[src/rtl/axi4s_prbs_err_mon_if.sv]
// AXI4-Stream bundle carrying PRBS error words (1 = bit error) into the monitor.
interface axi4s_prbs_err_mon_if #(
  parameter int TDATA_WIDTH = 8
) ();
  logic                   target_tvalid;
  logic                   target_tready;
  logic [TDATA_WIDTH-1:0] target_tdata;
  logic                   target_tlast;

  modport master (output target_tvalid, target_tdata, target_tlast, input target_tready);
  modport slave  (input target_tvalid, target_tdata, target_tlast, output target_tready);
endinterface

[src/rtl/axi4s_prbs_err_mon.sv]
// PRBS error monitor: two-stage popcount pipeline feeding a SEARCH/LOCKED
// tracker and saturating bit/error/frame/loss counters for BER readout.
module axi4s_prbs_err_mon #(
  parameter int TDATA_WIDTH = 8,
  parameter int CNT_WIDTH   = 32,
  parameter int LOCK_CNT    = 16,
  parameter int LOSS_THRESH = 4
) (
  input  logic                       aclk,
  input  logic                       areset,
  input  logic                       clear,
  axi4s_prbs_err_mon_if.slave        target,
  output logic                       locked,
  output logic [CNT_WIDTH-1:0]       bit_cnt,
  output logic [CNT_WIDTH-1:0]       err_cnt,
  output logic [CNT_WIDTH-1:0]       frame_cnt,
  output logic [CNT_WIDTH-1:0]       loss_cnt
);
  localparam int PW  = $clog2(TDATA_WIDTH + 1);
  localparam int OKW = $clog2(LOCK_CNT + 1);
  localparam int BDW = $clog2(LOSS_THRESH + 1);
  localparam logic [CNT_WIDTH-1:0] CMAX    = '1;
  localparam logic [CNT_WIDTH:0]   BIT_INC = (CNT_WIDTH+1)'(TDATA_WIDTH);

  typedef enum logic {S_SEARCH = 1'b0, S_LOCKED = 1'b1} state_t;

  logic                   r_ready;
  logic [1:0]             r_vld_pipe;
  logic [TDATA_WIDTH-1:0] r_s1_data;
  logic                   r_s1_last;
  logic [PW-1:0]          r_s2_pop;
  logic                   r_s2_last;
  state_t                 r_state;
  logic [OKW-1:0]         r_ok_run;
  logic [BDW-1:0]         r_bad_run;
  logic [CNT_WIDTH-1:0]   r_bit_cnt, r_err_cnt, r_frame_cnt, r_loss_cnt;

  logic                   w_accept;
  logic [PW-1:0]          w_pop;
  logic                   w_beat, w_perr, w_ok_hit, w_bad_hit;
  state_t                 w_state_nxt;
  logic                   w_count, w_loss;

  function automatic logic [CNT_WIDTH-1:0] sat_add(input logic [CNT_WIDTH-1:0] a,
                                                   input logic [CNT_WIDTH:0]   b);
    logic [CNT_WIDTH:0] s;
    s = {1'b0, a} + b;
    return s[CNT_WIDTH] ? CMAX : s[CNT_WIDTH-1:0];
  endfunction

  assign w_accept             = target.target_tvalid && r_ready;
  assign target.target_tready = r_ready;

  always_comb begin
    w_pop = '0;
    for (int i = 0; i < TDATA_WIDTH; i++) w_pop = w_pop + PW'(r_s1_data[i]);
  end

  // Stage 1 holds the accepted beat, stage 2 its popcount; no back-pressure.
  always_ff @(posedge aclk) begin
    if (areset) begin
      r_ready    <= 1'b0;
      r_vld_pipe <= '0;
      r_s1_data  <= '0;
      r_s1_last  <= 1'b0;
      r_s2_pop   <= '0;
      r_s2_last  <= 1'b0;
    end else begin
      r_ready    <= 1'b1;
      r_vld_pipe <= {r_vld_pipe[0], w_accept};
      r_s1_data  <= target.target_tdata;
      r_s1_last  <= target.target_tlast;
      r_s2_pop   <= w_pop;
      r_s2_last  <= r_s1_last;
    end
  end

  assign w_beat    = r_vld_pipe[1];
  assign w_perr    = (r_s2_pop != '0);
  assign w_ok_hit  = (r_ok_run  == OKW'(LOCK_CNT - 1));
  assign w_bad_hit = (r_bad_run == BDW'(LOSS_THRESH - 1));

  always_ff @(posedge aclk) begin
    if (areset) r_state <= S_SEARCH;
    else        r_state <= w_state_nxt;
  end

  always_comb begin
    w_state_nxt = r_state;
    case (r_state)
      S_SEARCH: if (w_beat && !w_perr && w_ok_hit) w_state_nxt = S_LOCKED;
      S_LOCKED: if (w_beat &&  w_perr && w_bad_hit) w_state_nxt = S_SEARCH;
      default:  w_state_nxt = S_SEARCH;
    endcase
  end

  always_comb begin
    locked  = (r_state == S_LOCKED);
    w_count = w_beat && (r_state == S_LOCKED);
    w_loss  = w_count && w_perr && w_bad_hit;
  end

  // Runs only move on processed beats, so idle cycles never break a run.
  always_ff @(posedge aclk) begin
    if (areset) begin
      r_ok_run  <= '0;
      r_bad_run <= '0;
    end else if (w_beat) begin
      if (r_state == S_SEARCH) r_ok_run  <= (w_perr || w_ok_hit)   ? '0 : r_ok_run + 1'b1;
      else                     r_bad_run <= (!w_perr || w_bad_hit) ? '0 : r_bad_run + 1'b1;
    end
  end

  // clear outranks a same-edge beat or loss event; FSM state is unaffected.
  always_ff @(posedge aclk) begin
    if (areset || clear) begin
      r_bit_cnt   <= '0;
      r_err_cnt   <= '0;
      r_frame_cnt <= '0;
      r_loss_cnt  <= '0;
    end else begin
      if (w_count) begin
        r_bit_cnt   <= sat_add(r_bit_cnt, BIT_INC);
        r_err_cnt   <= sat_add(r_err_cnt, (CNT_WIDTH+1)'(r_s2_pop));
        r_frame_cnt <= sat_add(r_frame_cnt, (CNT_WIDTH+1)'(r_s2_last));
      end
      if (w_loss) r_loss_cnt <= sat_add(r_loss_cnt, (CNT_WIDTH+1)'(1));
    end
  end

  assign bit_cnt   = r_bit_cnt;
  assign err_cnt   = r_err_cnt;
  assign frame_cnt = r_frame_cnt;
  assign loss_cnt  = r_loss_cnt;
endmodule

[src/flat_wrapper.sv]
// flat-port wrapper written by rule: the top's interface ports become plain ports
module axi4s_prbs_err_mon_flat 
#(
  parameter int TDATA_WIDTH = 8,
  parameter int CNT_WIDTH   = 32,
  parameter int LOCK_CNT    = 16,
  parameter int LOSS_THRESH = 4
)
  (aclk, areset, clear, locked, bit_cnt, err_cnt, frame_cnt, loss_cnt, target_target_tvalid, target_target_tdata, target_target_tlast, target_target_tready);
  axi4s_prbs_err_mon_if #(.TDATA_WIDTH(TDATA_WIDTH)) target_i ();
  input  logic aclk;
  input  logic areset;
  input  logic clear;
  output logic locked;
  output logic [CNT_WIDTH-1:0] bit_cnt;
  output logic [CNT_WIDTH-1:0] err_cnt;
  output logic [CNT_WIDTH-1:0] frame_cnt;
  output logic [CNT_WIDTH-1:0] loss_cnt;
  input wire logic [$bits(target_i.target_tvalid)-1:0] target_target_tvalid;
  input wire logic [$bits(target_i.target_tdata)-1:0] target_target_tdata;
  input wire logic [$bits(target_i.target_tlast)-1:0] target_target_tlast;
  output wire logic [$bits(target_i.target_tready)-1:0] target_target_tready;
  assign target_i.target_tvalid = target_target_tvalid;
  assign target_i.target_tdata = target_target_tdata;
  assign target_i.target_tlast = target_target_tlast;
  assign target_target_tready = target_i.target_tready;
  axi4s_prbs_err_mon #(.TDATA_WIDTH(TDATA_WIDTH), .CNT_WIDTH(CNT_WIDTH), .LOCK_CNT(LOCK_CNT), .LOSS_THRESH(LOSS_THRESH)) u_core (.aclk(aclk), .areset(areset), .clear(clear), .target(target_i), .locked(locked), .bit_cnt(bit_cnt), .err_cnt(err_cnt), .frame_cnt(frame_cnt), .loss_cnt(loss_cnt));
endmodule
[config.mk]
export PLATFORM = ihp-sg13g2
export DESIGN_NAME = axi4s_prbs_err_mon_flat
export DESIGN_NICKNAME = d
export VERILOG_FILES = /design/src/rtl/axi4s_prbs_err_mon_if.sv /design/src/rtl/axi4s_prbs_err_mon.sv /design/src/flat_wrapper.sv
export SDC_FILE = /design/constraint.sdc
export NUM_CORES = 1
export LEC_CHECK = 0
export BUFFER_PORTS_ARGS = -buffer_cell sg13g2_buf_2
export CORE_ASPECT_RATIO = 2
export CORE_MARGIN = 22
export CORE_UTILIZATION = 35
export CTS_CLUSTER_SIZE = 8
export DETAILED_ROUTE_END_ITERATION = 8
export REMOVE_ABC_BUFFERS = 1
export SLEW_MARGIN = 25
export SYNTH_ARGS = -nofsm -noshare
export SYNTH_HDL_FRONTEND = slang
export SYNTH_SLANG_ARGS = --single-unit
[constraint.sdc]
create_clock -name aclk -period 1.91 [get_ports aclk]
set_input_delay 0.382 -clock aclk [delete_from_list [all_inputs] [get_ports aclk]]
set_output_delay 0.382 -clock aclk [all_outputs]
set_load 0.01 [all_outputs]
[ihp-sg13g2_excerpts/config.mk]
# Excerpt of ihp-sg13g2/config.mk
# A value set with ?= is a default, which the design's own settings replace.
export DONT_USE_CELLS += \
sg13g2_lgcp_1 \
sg13g2_sighold \
sg13g2_slgcp_1 \
sg13g2_dfrbp_2
export MIN_ROUTING_LAYER    ?= Metal2
export MAX_ROUTING_LAYER    ?= Metal5
[ihp-sg13g2_excerpts/tech.lef]
# Excerpt of ihp-sg13g2/lef/sg13g2_tech.lef
LAYER Metal1
  TYPE ROUTING ;
  DIRECTION HORIZONTAL ;
  PITCH 0.42 ;
  WIDTH 0.16 ;
END Metal1
LAYER Metal2
  TYPE ROUTING ;
  DIRECTION VERTICAL ;
  PITCH 0.48 ;
  WIDTH 0.20 ;
END Metal2
LAYER Metal3
  TYPE ROUTING ;
  DIRECTION HORIZONTAL ;
  PITCH 0.42 ;
  WIDTH 0.20 ;
END Metal3
LAYER Metal4
  TYPE ROUTING ;
  DIRECTION VERTICAL ;
  PITCH 0.48 ;
  WIDTH 0.20 ;
END Metal4
LAYER Metal5
  TYPE ROUTING ;
  DIRECTION HORIZONTAL ;
  PITCH 0.42 ;
  WIDTH 0.20 ;
END Metal5
# Excerpt of ihp-sg13g2/lef/sg13g2_stdcell.lef
SITE CoreSite
  CLASS CORE ;
  SIZE 0.48 BY 3.78 ;
END CoreSite
[ihp-sg13g2_excerpts/setRC.tcl]
# Excerpt of ihp-sg13g2/setRC.tcl
# Resistance in kohm and capacitance in pF, per um of wire. Final timing uses extracted values instead.
set_layer_rc -layer Metal2 -resistance 2.53519E-03 -capacitance 1.69121E-04
set_layer_rc -layer Metal3 -resistance 1.54329E-03 -capacitance 1.82832E-04
set_layer_rc -layer Metal4 -resistance 6.31424E-04 -capacitance 1.66454E-04
set_layer_rc -layer Metal5 -resistance 6.84051E-04 -capacitance 8.57431E-05
set_wire_rc -signal -resistance 2.07259E-03 -capacitance 1.73072E-04
set_wire_rc -clock -resistance 2.48603E-03 -capacitance 1.44812E-04
[ihp-sg13g2_excerpts/cells.lib]
/* Excerpt of the cell library that the flow read, with its values unchanged. Cells: for some kinds
   of gate, the type with the most instances after synthesis of the first run. Some cells of the
   worst setup path after synthesis of the first run are included. Delay tables are given for some
   arcs of that path, cut to the rows and columns near its slews and loads. The other tables are
   samples, cut to their first index points. Other cells, attributes and tables are omitted. */
/* ihp-sg13g2/lib/sg13g2_stdcell_typ_1p20V_25C.lib */
library (sg13g2_stdcell_typ_1p20V_25C) {
  delay_model : table_lookup;
  capacitive_load_unit (1,pf);
  leakage_power_unit : "1pW";
  time_unit : "1ns";
  voltage_unit : "1V";
  nom_temperature : 25;
  nom_voltage : 1.2;
  operating_conditions (sg13g2_stdcell_typ_1p20V_25C) {
    process : 1;
    temperature : 25;
    voltage : 1.2;
  }
  power_lut_template (POWER_7x7ds1) {
    variable_1 : input_transition_time;
    variable_2 : total_output_net_capacitance;
  }
  lu_table_template (TIMING_DELAY_7x7ds1) {
    variable_1 : input_net_transition;
    variable_2 : total_output_net_capacitance;
  }
  power_lut_template (passive_POWER_7x1ds1) {
    variable_1 : input_transition_time;
  }
  cell (sg13g2_a21oi_1) {
    area : 9.072;
    cell_leakage_power : 114.477;
    pin (Y) {
      direction : "output";
      function : "!((A1*A2)+B1)";
      max_capacitance : 0.3;
      internal_power () {
        related_pin : "B1";
        rise_power (POWER_7x7ds1) {
          index_1 ("0.0186, 0.0966");
          index_2 ("0.001, 0.0234");
          values ( \
            "0.00220478, 0.00264468", \
            "0.00214634, 0.00240001" \
          );
        }
      }
    }
    pin (A1) {
      direction : "input";
      capacitance : 0.00301392;
    }
    pin (A2) {
      direction : "input";
      capacitance : 0.00304949;
    }
    pin (B1) {
      direction : "input";
      capacitance : 0.00287829;
    }
  }
  cell (sg13g2_a21oi_2) {
    area : 14.5152;
    pin (Y) {
      direction : "output";
      function : "!((A1*A2)+B1)";
      max_capacitance : 0.6;
      timing () {
        related_pin : "A1";
        timing_sense : negative_unate;
        timing_type : combinational;
        cell_rise (TIMING_DELAY_7x7ds1) {
          index_1 ("0.0186, 0.0966");
          index_2 ("0.001, 0.0468, 0.078");
          values ( \
            "0.0426892, 0.17852, 0.269002", \
            "0.0672979, 0.210893, 0.301835" \
          );
        }
      }
    }
    pin (A1) {
      direction : "input";
      capacitance : 0.00581304;
    }
    pin (A2) {
      direction : "input";
      capacitance : 0.00608028;
    }
    pin (B1) {
      direction : "input";
      capacitance : 0.00564011;
    }
  }
  cell (sg13g2_and3_1) {
    area : 12.7008;
    pin (X) {
      direction : "output";
      function : "(A*B*C)";
      max_capacitance : 0.3;
      timing () {
        related_pin : "A";
        timing_sense : positive_unate;
        timing_type : combinational;
        cell_rise (TIMING_DELAY_7x7ds1) {
          index_1 ("0.174, 0.3294");
          index_2 ("0.001, 0.0234, 0.039");
          values ( \
            "0.144849, 0.222502, 0.266775", \
            "0.178454, 0.258423, 0.302779" \
          );
        }
      }
    }
    pin (A) {
      direction : "input";
      capacitance : 0.00253572;
    }
    pin (B) {
      direction : "input";
      capacitance : 0.00251441;
    }
    pin (C) {
      direction : "input";
      capacitance : 0.00252248;
    }
  }
  cell (sg13g2_buf_1) {
    area : 7.2576;
    cell_leakage_power : 110.317;
    pin (X) {
      direction : "output";
      function : "A";
      max_capacitance : 0.3;
    }
    pin (A) {
      direction : "input";
      capacitance : 0.00226339;
    }
  }
  cell (sg13g2_buf_8) {
    area : 23.5872;
    pin (X) {
      direction : "output";
      function : "A";
      max_capacitance : 2.4;
      timing () {
        related_pin : "A";
        timing_sense : positive_unate;
        timing_type : combinational;
        cell_rise (TIMING_DELAY_7x7ds1) {
          index_1 ("0.0186, 0.0966, 0.174");
          index_2 ("0.001, 0.1872, 0.312");
          values ( \
            "0.0558704, 0.128711, 0.172578", \
            "0.0936785, 0.167695, 0.211413", \
            "0.118276, 0.194256, 0.23788" \
          );
        }
      }
    }
    pin (A) {
      direction : "input";
      capacitance : 0.00856578;
    }
  }
  cell (sg13g2_dfrbpq_1) {
    area : 48.9888;
    cell_leakage_power : 510.516;
    pin (Q) {
      direction : "output";
      function : "IQ";
      max_capacitance : 0.3;
      timing () {
        related_pin : "CLK";
        timing_sense : non_unate;
        timing_type : rising_edge;
        cell_rise (TIMING_DELAY_7x7ds1) {
          index_1 ("0.0186, 0.0966");
          index_2 ("0.0234, 0.039");
          values ( \
            "0.221556, 0.264872", \
            "0.259702, 0.303134" \
          );
        }
      }
    }
    pin (CLK) {
      direction : "input";
      capacitance : 0.00276968;
      internal_power () {
        rise_power (passive_POWER_7x1ds1) {
          index_1 ("0.0186, 0.0966, 0.174");
          values ( \
            "0.0110468, 0.0106605, 0.0106869" \
          );
        }
      }
    }
    pin (D) {
      direction : "input";
      capacitance : 0.00141962;
    }
    pin (RESET_B) {
      direction : "input";
      capacitance : 0.00508666;
    }
    ff (IQ,IQN) {
      clear : "RESET_B'";
      clocked_on : "CLK";
      next_state : "D";
    }
  }
  cell (sg13g2_nand3_1) {
    area : 9.072;
    pin (Y) {
      direction : "output";
      function : "!(A*B*C)";
      max_capacitance : 0.3;
      timing () {
        related_pin : "A";
        timing_sense : negative_unate;
        timing_type : combinational;
        cell_fall (TIMING_DELAY_7x7ds1) {
          index_1 ("0.0186, 0.0966");
          index_2 ("0.001, 0.0234, 0.039");
          values ( \
            "0.0439296, 0.180243, 0.273306", \
            "0.0694206, 0.217081, 0.310674" \
          );
        }
      }
    }
    pin (A) {
      direction : "input";
      capacitance : 0.00287977;
    }
    pin (B) {
      direction : "input";
      capacitance : 0.00300949;
    }
    pin (C) {
      direction : "input";
      capacitance : 0.00297917;
    }
  }
  cell (sg13g2_nand4_1) {
    area : 10.8864;
    pin (Y) {
      direction : "output";
      function : "!(A*B*C*D)";
      max_capacitance : 0.3;
      timing () {
        related_pin : "D";
        timing_sense : negative_unate;
        timing_type : combinational;
        cell_fall (TIMING_DELAY_7x7ds1) {
          index_1 ("0.0186, 0.0966");
          index_2 ("0.001, 0.0234");
          values ( \
            "0.0829563, 0.26089", \
            "0.108794, 0.289985" \
          );
        }
      }
    }
    pin (A) {
      direction : "input";
      capacitance : 0.00287103;
    }
    pin (B) {
      direction : "input";
      capacitance : 0.00301034;
    }
    pin (C) {
      direction : "input";
      capacitance : 0.00302907;
    }
    pin (D) {
      direction : "input";
      capacitance : 0.00299934;
    }
  }
  cell (sg13g2_nor4_2) {
    area : 21.7728;
    pin (Y) {
      direction : "output";
      function : "!(A+B+C+D)";
      max_capacitance : 0.6;
      timing () {
        related_pin : "C";
        timing_sense : negative_unate;
        timing_type : combinational;
        cell_rise (TIMING_DELAY_7x7ds1) {
          index_1 ("0.0186, 0.0966");
          index_2 ("0.001, 0.0468");
          values ( \
            "0.0914896, 0.366506", \
            "0.115165, 0.392629" \
          );
        }
      }
    }
    pin (A) {
      direction : "input";
      capacitance : 0.00575888;
    }
    pin (B) {
      direction : "input";
      capacitance : 0.00571716;
    }
    pin (C) {
      direction : "input";
      capacitance : 0.00567206;
    }
    pin (D) {
      direction : "input";
      capacitance : 0.00553397;
    }
  }
}
Cells and area after synthesis of the first run, for the excerpt's cell types
{ "synth_cell_usage": {"columns": ["cell_type", "count", "total_area_um2"], "rows": [
  ["dfrbpq_1", 152, 7446.3],
  ["a21oi_1", 106, 961.6],
  ["buf_1", 57, 413.7],
  ["nand3_1", 50, 453.6],
  ["nand4_1", 40, 435.5],
  ["and3_1", 24, 304.8],
  ["a21oi_2", 20, 290.3],
  ["buf_8", 2, 47.2],
  ["nor4_2", 2, 43.5],
  ["types not in the excerpt (27)", 412, 4356.1],
  ["all cells", 865, 14752.7]
]} }

Slew, load and delay along the worst setup path after synthesis of the first run
OpenSTA, ideal clock, no wires.
{ "synth_path_start": {"path_type": "flip-flop to flip-flop", "launch_clock_arrival_ns": 0.0000} }
{ "synth_path_arcs": {"columns": ["cell_type", "arc", "edges", "in_slew_ns", "load_pF", "cell_delay_ns", "t_out_ns"], "rows": [
  ["dfrbpq_1", "CLK to Q", "rise to rise", 0.0000, 0.0273, 0.2234, 0.2234],
  ["buf_16", "A to X", "rise to rise", 0.1189, 0.0250, 0.1055, 0.3289],
  ["nand4_1", "D to Y", "rise to fall", 0.0250, 0.0036, 0.1053, 0.4342],
  ["buf_4", "A to X", "fall to fall", 0.0848, 0.0195, 0.1072, 0.5414],
  ["nor4_2", "C to Y", "fall to rise", 0.0319, 0.0240, 0.2337, 0.7751],
  ["and3_1", "A to X", "rise to rise", 0.2611, 0.0087, 0.1908, 0.9659],
  ["buf_8", "A to X", "rise to rise", 0.0599, 0.0140, 0.0810, 1.0469],
  ["and2_2", "B to X", "rise to rise", 0.0226, 0.0080, 0.1000, 1.1469],
  ["nand3_1", "A to Y", "rise to fall", 0.0386, 0.0036, 0.0663, 1.2132],
  ["buf_4", "A to X", "fall to fall", 0.0588, 0.0578, 0.1214, 1.3346],
  ["buf_16", "A to X", "fall to fall", 0.0585, 0.0587, 0.0924, 1.4270],
  ["a21oi_2", "A1 to Y", "fall to rise", 0.0281, 0.0014, 0.0469, 1.4740]
]} }
{ "synth_path_end": {"t_arrival_ns": 1.4740, "required_time_ns": 1.7822, "setup_slack_ns": 0.3082} }

==> metrics, run 1 <==
CP Launch Type flop; number of hold buffers added after cts 0; vias in the first global route 6917; die area 63300 sq um; Seq/Total Area, Yosys 50.5%; #FFs+latches synth 152; hold path endpoint u_core.r_s1_data[6]; Cell Rows 76; H-Tree Depth 5; post_cts resized 0; top_reg_cell synth dfrbpq_1; DR vias/cell 5.61; VDD IR max 6.30 mV; Leak Pwr 1510 nW; TritonCTS clock tree built; Slew Limit Fails 0; initial drt markers 254; Total GRT Usage 6.48%; worst min-delay path startpoint target_target_tdata[6]; Num CTS Buffers 49; Final ANT Viol Nets 0; Yosys warnings 1; Placed Cells incl. Taps 1148; worst r2r dst u_core.err_cnt[10]; port bufs 142; failing checks fanout limit; core area 41600 sq um; clk slew on worst S/H paths 20 ps; antenna fix cells 0; clk_skew 9.02 ps; Die Y 334 microns; RSZ-0062 raised after global routing false; Area Growth Syn to Fin 29.8%; Tot Pwr 0.00958 W; share of layout cells above drive strength 1 18.3%; Remaining Overflow, GRT 0; # clock sinks 152; worst-margin pin slew 504 ps; Placer Congestion 0.527; initial antenna violation count 0; Clock Path Buffers 3; Setup Fix Bufs, Post-CTS 0; hold path depth 2; Final Hold Fails 0; crit path time final 1730 ps; WHS 245 ps; CP max FO 8; r2r worst-path depth 7; Clock Latency Late Sink 290 ps; largest net degree at the start of global routing 17; fin cells 1205; Hold Path Class input pin to flop; IO Pins 143; element type at the critical path end flop; vias post-DR 6758; die width 189 microns; filler instances 2498; Yosys cell types 36; drt pass-1 iters 4; global-route wire length before repair 47.0 mm; nets 1212; tap cells 0; Avg Inst Size Synth 17.1 sq um; post-DR wirelength/cell 25.0 microns; Initial Utilization 35.4%; worst reg-to-reg setup slack 180 ps; Critical Path RT 2060 ps; Fmax 577 MHz; drc violations 0; DP Wirelength 23.7 mm; power per cell area 500 nW/um^2; Post-Syn Area 14800 sq um; run status complete, but fails checks; commonest cells after routing, fill and taps aside dfrbpq_1 (152), tiehi (152), buf_2 (146); Root Driver buf_16; final setup violation count 0; part of the cycle the worst path needs 90.7%; Mapped Cells 865; Reg area 7450 sq um; R2R Path Start u_core.r_s2_pop[1]; area of the multi-input gates 6350 sq um; max capacitance violation total 0; CP Class flop to flop; routed wire length 30.2 mm; Setup TNS 0 ps; relative slew slack 79.9%; Crit path arrival time 1880 ps; max-fanout violation count 1
==> cell type report <==
type	instances	share of cell area (%)
clock buffer	49	11.6
inverter	39	1.11
tie	152	5.76
multi-input combinational	597	33.2
clock inverter	8	0.227
timing repair buffer	208	9.26
sequential	152	38.9
==> sequential cells by signal, summed over array words and instances (netlist names) <==
name,count
u_core.locked,1
u_core.bit_cnt,30
u_core.r_bad_run,3
u_core.target.target_tready,1
u_core.r_s1_data,8
u_core.r_s1_last,1
u_core.err_cnt,32
u_core.r_vld_pipe,2
u_core.loss_cnt,32
u_core.r_s2_pop,4
u_core.r_ok_run,5
u_core.frame_cnt,32
u_core.r_s2_last,1
==> cells by family after synthesis <==
| family | synth area share (%) |
|---|---|
| simple gates | 21.8 |
| compound gates | 12.2 |
| flops | 50.5 |
| buf+inv | 6.42 |
| xor+xnor | 8.66 |
| mux | 0.369 |
| other cells | 0.0492 |
==> critical path, cell delays in order, from the launching register on <==
cell	delay (ps)
dfrbpq_1	240
a22oi_1	110
o21ai_1	170
a22oi_1	270
nor3_2	270
buf_1	240
nand4_1	150
a221oi_1	140
==> Yosys cell counts, drive strengths merged (6+ instances only) <==
cell / number / share of area (%)
nor4: 19 / 1.5
nor3: 33 / 2.1
or2: 6 / 0.37
nand2: 37 / 1.8
inv: 39 / 1.4
a22oi: 6 / 0.44
xnor2: 54 / 5.3
and3: 24 / 2.1
o21ai: 22 / 1.4
a221oi: 9 / 0.89
xor2: 34 / 3.3
dfrbpq: 152 / 50
and2: 25 / 1.5
nand4: 40 / 3.0
buf: 76 / 5.0
nor2b: 22 / 1.4
nor2: 43 / 2.1
and4: 18 / 1.8
nand3: 50 / 3.1
a21oi: 126 / 8.5
a21o: 12 / 1.0
==> power by group <==
part           switching (W)  total, W  internal (W)
combinational       0.000114  0.000170     0.0000564
sequential         0.0000175   0.00436       0.00434
clock                0.00132   0.00505       0.00372
total                0.00146   0.00958       0.00812
==> stage by stage <==
step	worst slack, ps	util (%)	area, sq um
2_1_floorplan	-474	-	15100
3_3_place_gp	232	40.6	16900
3_5_place_dp	175	40.6	16900
4_1_cts	164	46.0	19200
5_1_grt	20.8	46.0	19200
6_report	177	46.0	19200
==> how the worst max path moves through the flow <==
stage,from,to,slack [ps],depth (start not counted)
after floorplan,u_core.locked,u_core.frame_cnt[27],-470,6
after global placement,u_core.bit_cnt[3],u_core.bit_cnt[18],230,6
after detailed placement,u_core.locked,u_core.bit_cnt[15],170,6
after CTS,u_core.locked,u_core.frame_cnt[3],160,7
after global routing,u_core.err_cnt[0],u_core.err_cnt[10],20,7
final,u_core.r_s2_pop[1],u_core.err_cnt[10],180,7
==> metal layers <==
metal	up-vias	GRT usage, %	part of all wire (%)	wire, microns
Metal1	3664	-	-	-
Metal2	2994	18.0	59	17900
Metal5	-	0	0	0
Metal3	100	8.99	39	11800
Metal4	0	0	1.4	433
(Power assumes the default switching activity.)
==> run 2, diff against run 1 <==
--- a/config.mk
+++ b/config.mk
@@ -5,7 +5,9 @@
 export SDC_FILE = /design/constraint.sdc
 export NUM_CORES = 1
 export LEC_CHECK = 0
+export ABC_AREA = 1
 export BUFFER_PORTS_ARGS = -buffer_cell sg13g2_buf_2
+export CAP_MARGIN = 0
 export CORE_ASPECT_RATIO = 2
 export CORE_MARGIN = 22
 export CORE_UTILIZATION = 35
==> metrics, run 2 <==
run status complete, but fails checks; failing checks fanout limit, setup timing; DR vias/cell 5.00; Seq/Total Area, Yosys 54.5%; Area Growth Syn to Fin 44.8%; CP top delay family simple AND/OR/NAND/NOR gates; filler instances 2248; power per cell area 413 nW/um^2; clock power share 44.1%; crit path cell chain inv_2 -> nor4_2 -> nand3_1 -> buf_2 -> nor2_2 -> nand2_2 -> inv_2 -> nand4_1 -> nor2_1 -> nand2_1 -> nor3_2 -> inv_2 -> nor2_2 -> nand2b_2 -> nor3_2 -> nand3_1 -> nor3_2 -> nand3_1 -> nor2_2 -> nor2_2; # clock sinks 152; port bufs 142; Placer Congestion 0.530; area leader, netlist dfrbpq_1; Post-Syn Area 13700 sq um; critical path launch point u_core.r_vld_pipe[1]; largest net degree at the start of global routing 17; die area 59400 sq um; #FFs+latches synth 152; Initial Utilization 35.6%; final setup violation count 54; CP Launch Type flop; WHS 166 ps; Critical Path RT 2160 ps; hold path endpoint u_core.r_s1_last; Remaining Overflow, GRT 0; Final ANT Viol Nets 0; core area 38400 sq um; Slew Limit Fails 0; Final Hold Fails 0; Crit path arrival time 2470 ps; Yosys cell types 32; Final Util 51.5%; RSZ-0062 raised after global routing true; top_reg_cell synth dfrbpq_1; Total GRT Usage 7.09%; worst path bufs/invs 4; H-Tree Depth 5; drc violations 0; top-area cell type share of the netlist area 54.5%; share of layout cells above drive strength 1 23.4%; post-DR wirelength/cell 21.9 microns; Cell Rows 73; initial drt markers 286; relative slew slack 86.9%; Setup TNS -9340 ps; power share of the combinational group 2.7%; DP Wirelength 22.5 mm; worst r2r dst u_core.loss_cnt[30]; Clock Latency Late Sink 380 ps; Leak Pwr 1270 nW; top-count cell post-synth dfrbpq_1; Root Driver buf_8; Hold Path Class input pin to flop; worst reg-to-reg setup slack -300 ps; sequential share of power 53.2%; Mapped Cells 841; global-route wire length before repair 47.7 mm; VDD IR max 8.04 mV; die width 184 microns; final worst setup slack -305 ps; Worst path slowest cell dfrbpq_2; initial antenna violation count 0; Die Y 323 microns; CP Class flop to flop; largest cells by area after synthesis dfrbpq_1 (55%), a21oi_1 (10%), xnor2_1 (6.4%); routed wire length 30.8 mm; max-fanout violation count 1; clk_skew 17.2 ps; tap cells 0; Num CTS Buffers 49; Psw 0.00125 W; Clock Path Buffers 3; element type at the critical path end flop; antenna fix cells 0; IO Pins 143; Crit path largest cell delay 190 ps; Pint 0.00691 W; vias post-DR 7026; drt pass-1 iters 4; r2r worst-path depth 20; most frequent cells after synthesis dfrbpq_1 (152), a21oi_1 (151), inv_1 (104), nand2_1 (75), xnor2_1 (60); nets 1412; max capacitance violation total 0; CP max FO 3; sw frac 15.3%; Crit path top cell by count nor2_2; clk slew on worst S/H paths 30 ps; part of the cycle the worst path needs 116%; number of hold buffers added after cts 0; TritonCTS clock tree built; Avg Inst Size Synth 16.2 sq um; Yosys warnings 1; Fmax 451 MHz; crit path time final 2210 ps; R2R Path Start u_core.r_vld_pipe[1]; pre-CTS WS -315 ps; hold path depth 2; vias in the first global route 7166; worst min-delay path startpoint target_target_tlast; worst-margin pin slew 328 ps; commonest non-fill, non-tap cell in the layout buf_1; commonest cells after routing, fill and taps aside buf_1 (203), buf_2 (174), tiehi (152)
==> run 2: cell count changes after synthesis, moves of 17 or more <==
| cell | delta |
|---|---|
| inv_1 | +65 |
| a21oi_1 | +45 |
| nand2_1 | +38 |
| nand3_1 | -31 |
| xor2_1 | -25 |
| buf_1 | -24 |
| and3_1 | -23 |
| nand2b_1 | +21 |
| a21oi_2 | -19 |
| o21ai_1 | +19 |
| nor3_1 | -18 |
| and2_1 | -17 |
==> run 2: worst register-to-register path, stage delays in order (launching register included) <==
cell	delay [ps]
dfrbpq_2	190
inv_2	30
nor4_2	160
nand3_1	90
buf_2	110
nor2_2	70
nand2_2	60
inv_2	30
nand4_1	110
nor2_1	110
nand2_1	90
nor3_2	110
inv_2	50
nor2_2	70
nand2b_2	80
nor3_2	100
nand3_1	160
nor3_2	180
nand3_1	160
nor2_2	90
nor2_2	50
==> run 2: cell type report <==
cell class / instances / area (sq um) / share of cell area (%)
flip-flops and latches: 152 / 7450 / 37.6
multi-input cells: 548 / 5660 / 28.6
repair buffers: 391 / 3430 / 17.3
clock buffers: 49 / 1500 / 7.60
tie cells: 152 / 1100 / 5.58
inverters: 105 / 599 / 3.03
clock inverters: 8 / 43.5 / 0.220
==> run 2: cells by family (layout without fill, tap and decap cells) <==
| kind of cell | Yosys count | count (layout) | synth area share, % |
|---|---|---|---|
| AOI/OAI and AO/OA | 203 | 203 | 13.8 |
| xor gates and xnor gates | 69 | 69 | 7.33 |
| buffers and inverters | 140 | 553 | 6.19 |
| DFF | 152 | 152 | 54.5 |
| other | 1 | 152 | 0.0531 |
| and+or+nand+nor | 276 | 276 | 18.1 |
==> run 2: what timing repair did <==
| action | in CTS | in global routing |
|---|---|---|
| gates resized for setup | 59 | 59 |
| pin swaps | 17 | 23 |
| setup buffers | 115 | 25 |
| setup endpoints to repair | 56 | 71 |
==> run 2: metal layers <==
metal   track usage (%)  up-vias  wire (microns)
Metal3             9.73      133           12100
Metal5                0        -               0
Metal2             19.5     3022           17800
Metal4            0.387        0             881
Metal1                -     3871               -
==> run 2: power groups by stage <==
stage	clock network (W)	logic [W]	registers [W]
2_1_floorplan	0	0.000104	0.00438
3_3_place_gp	0	0.000163	0.00438
3_5_place_dp	0	0.000164	0.00438
4_1_cts	0.00367	0.000202	0.00434
5_1_grt	0.00383	0.000247	0.00434
6_report	0.00360	0.000217	0.00435
==> run 2: metrics by stage <==
stage | std cells | instance area (sq um) | total power [W]
2_1_floorplan | 957 | 14500 | 0.00448
3_3_place_gp | 1247 | 16900 | 0.00454
3_5_place_dp | 1247 | 16900 | 0.00454
4_1_cts | 1416 | 19600 | 0.00822
5_1_grt | 1405 | 19800 | 0.00843
6_report | 1405 | 19800 | 0.00816
==> run 2: worst max-delay path by stage <==
stage | to | depth (start not counted)
detailed placement | u_core.loss_cnt[27] | 21
floorplan | u_core.bit_cnt[27] | 15
CTS | u_core.loss_cnt[30] | 21
finish | u_core.loss_cnt[30] | 20
global placement | u_core.loss_cnt[30] | 21
global route | u_core.loss_cnt[30] | 20
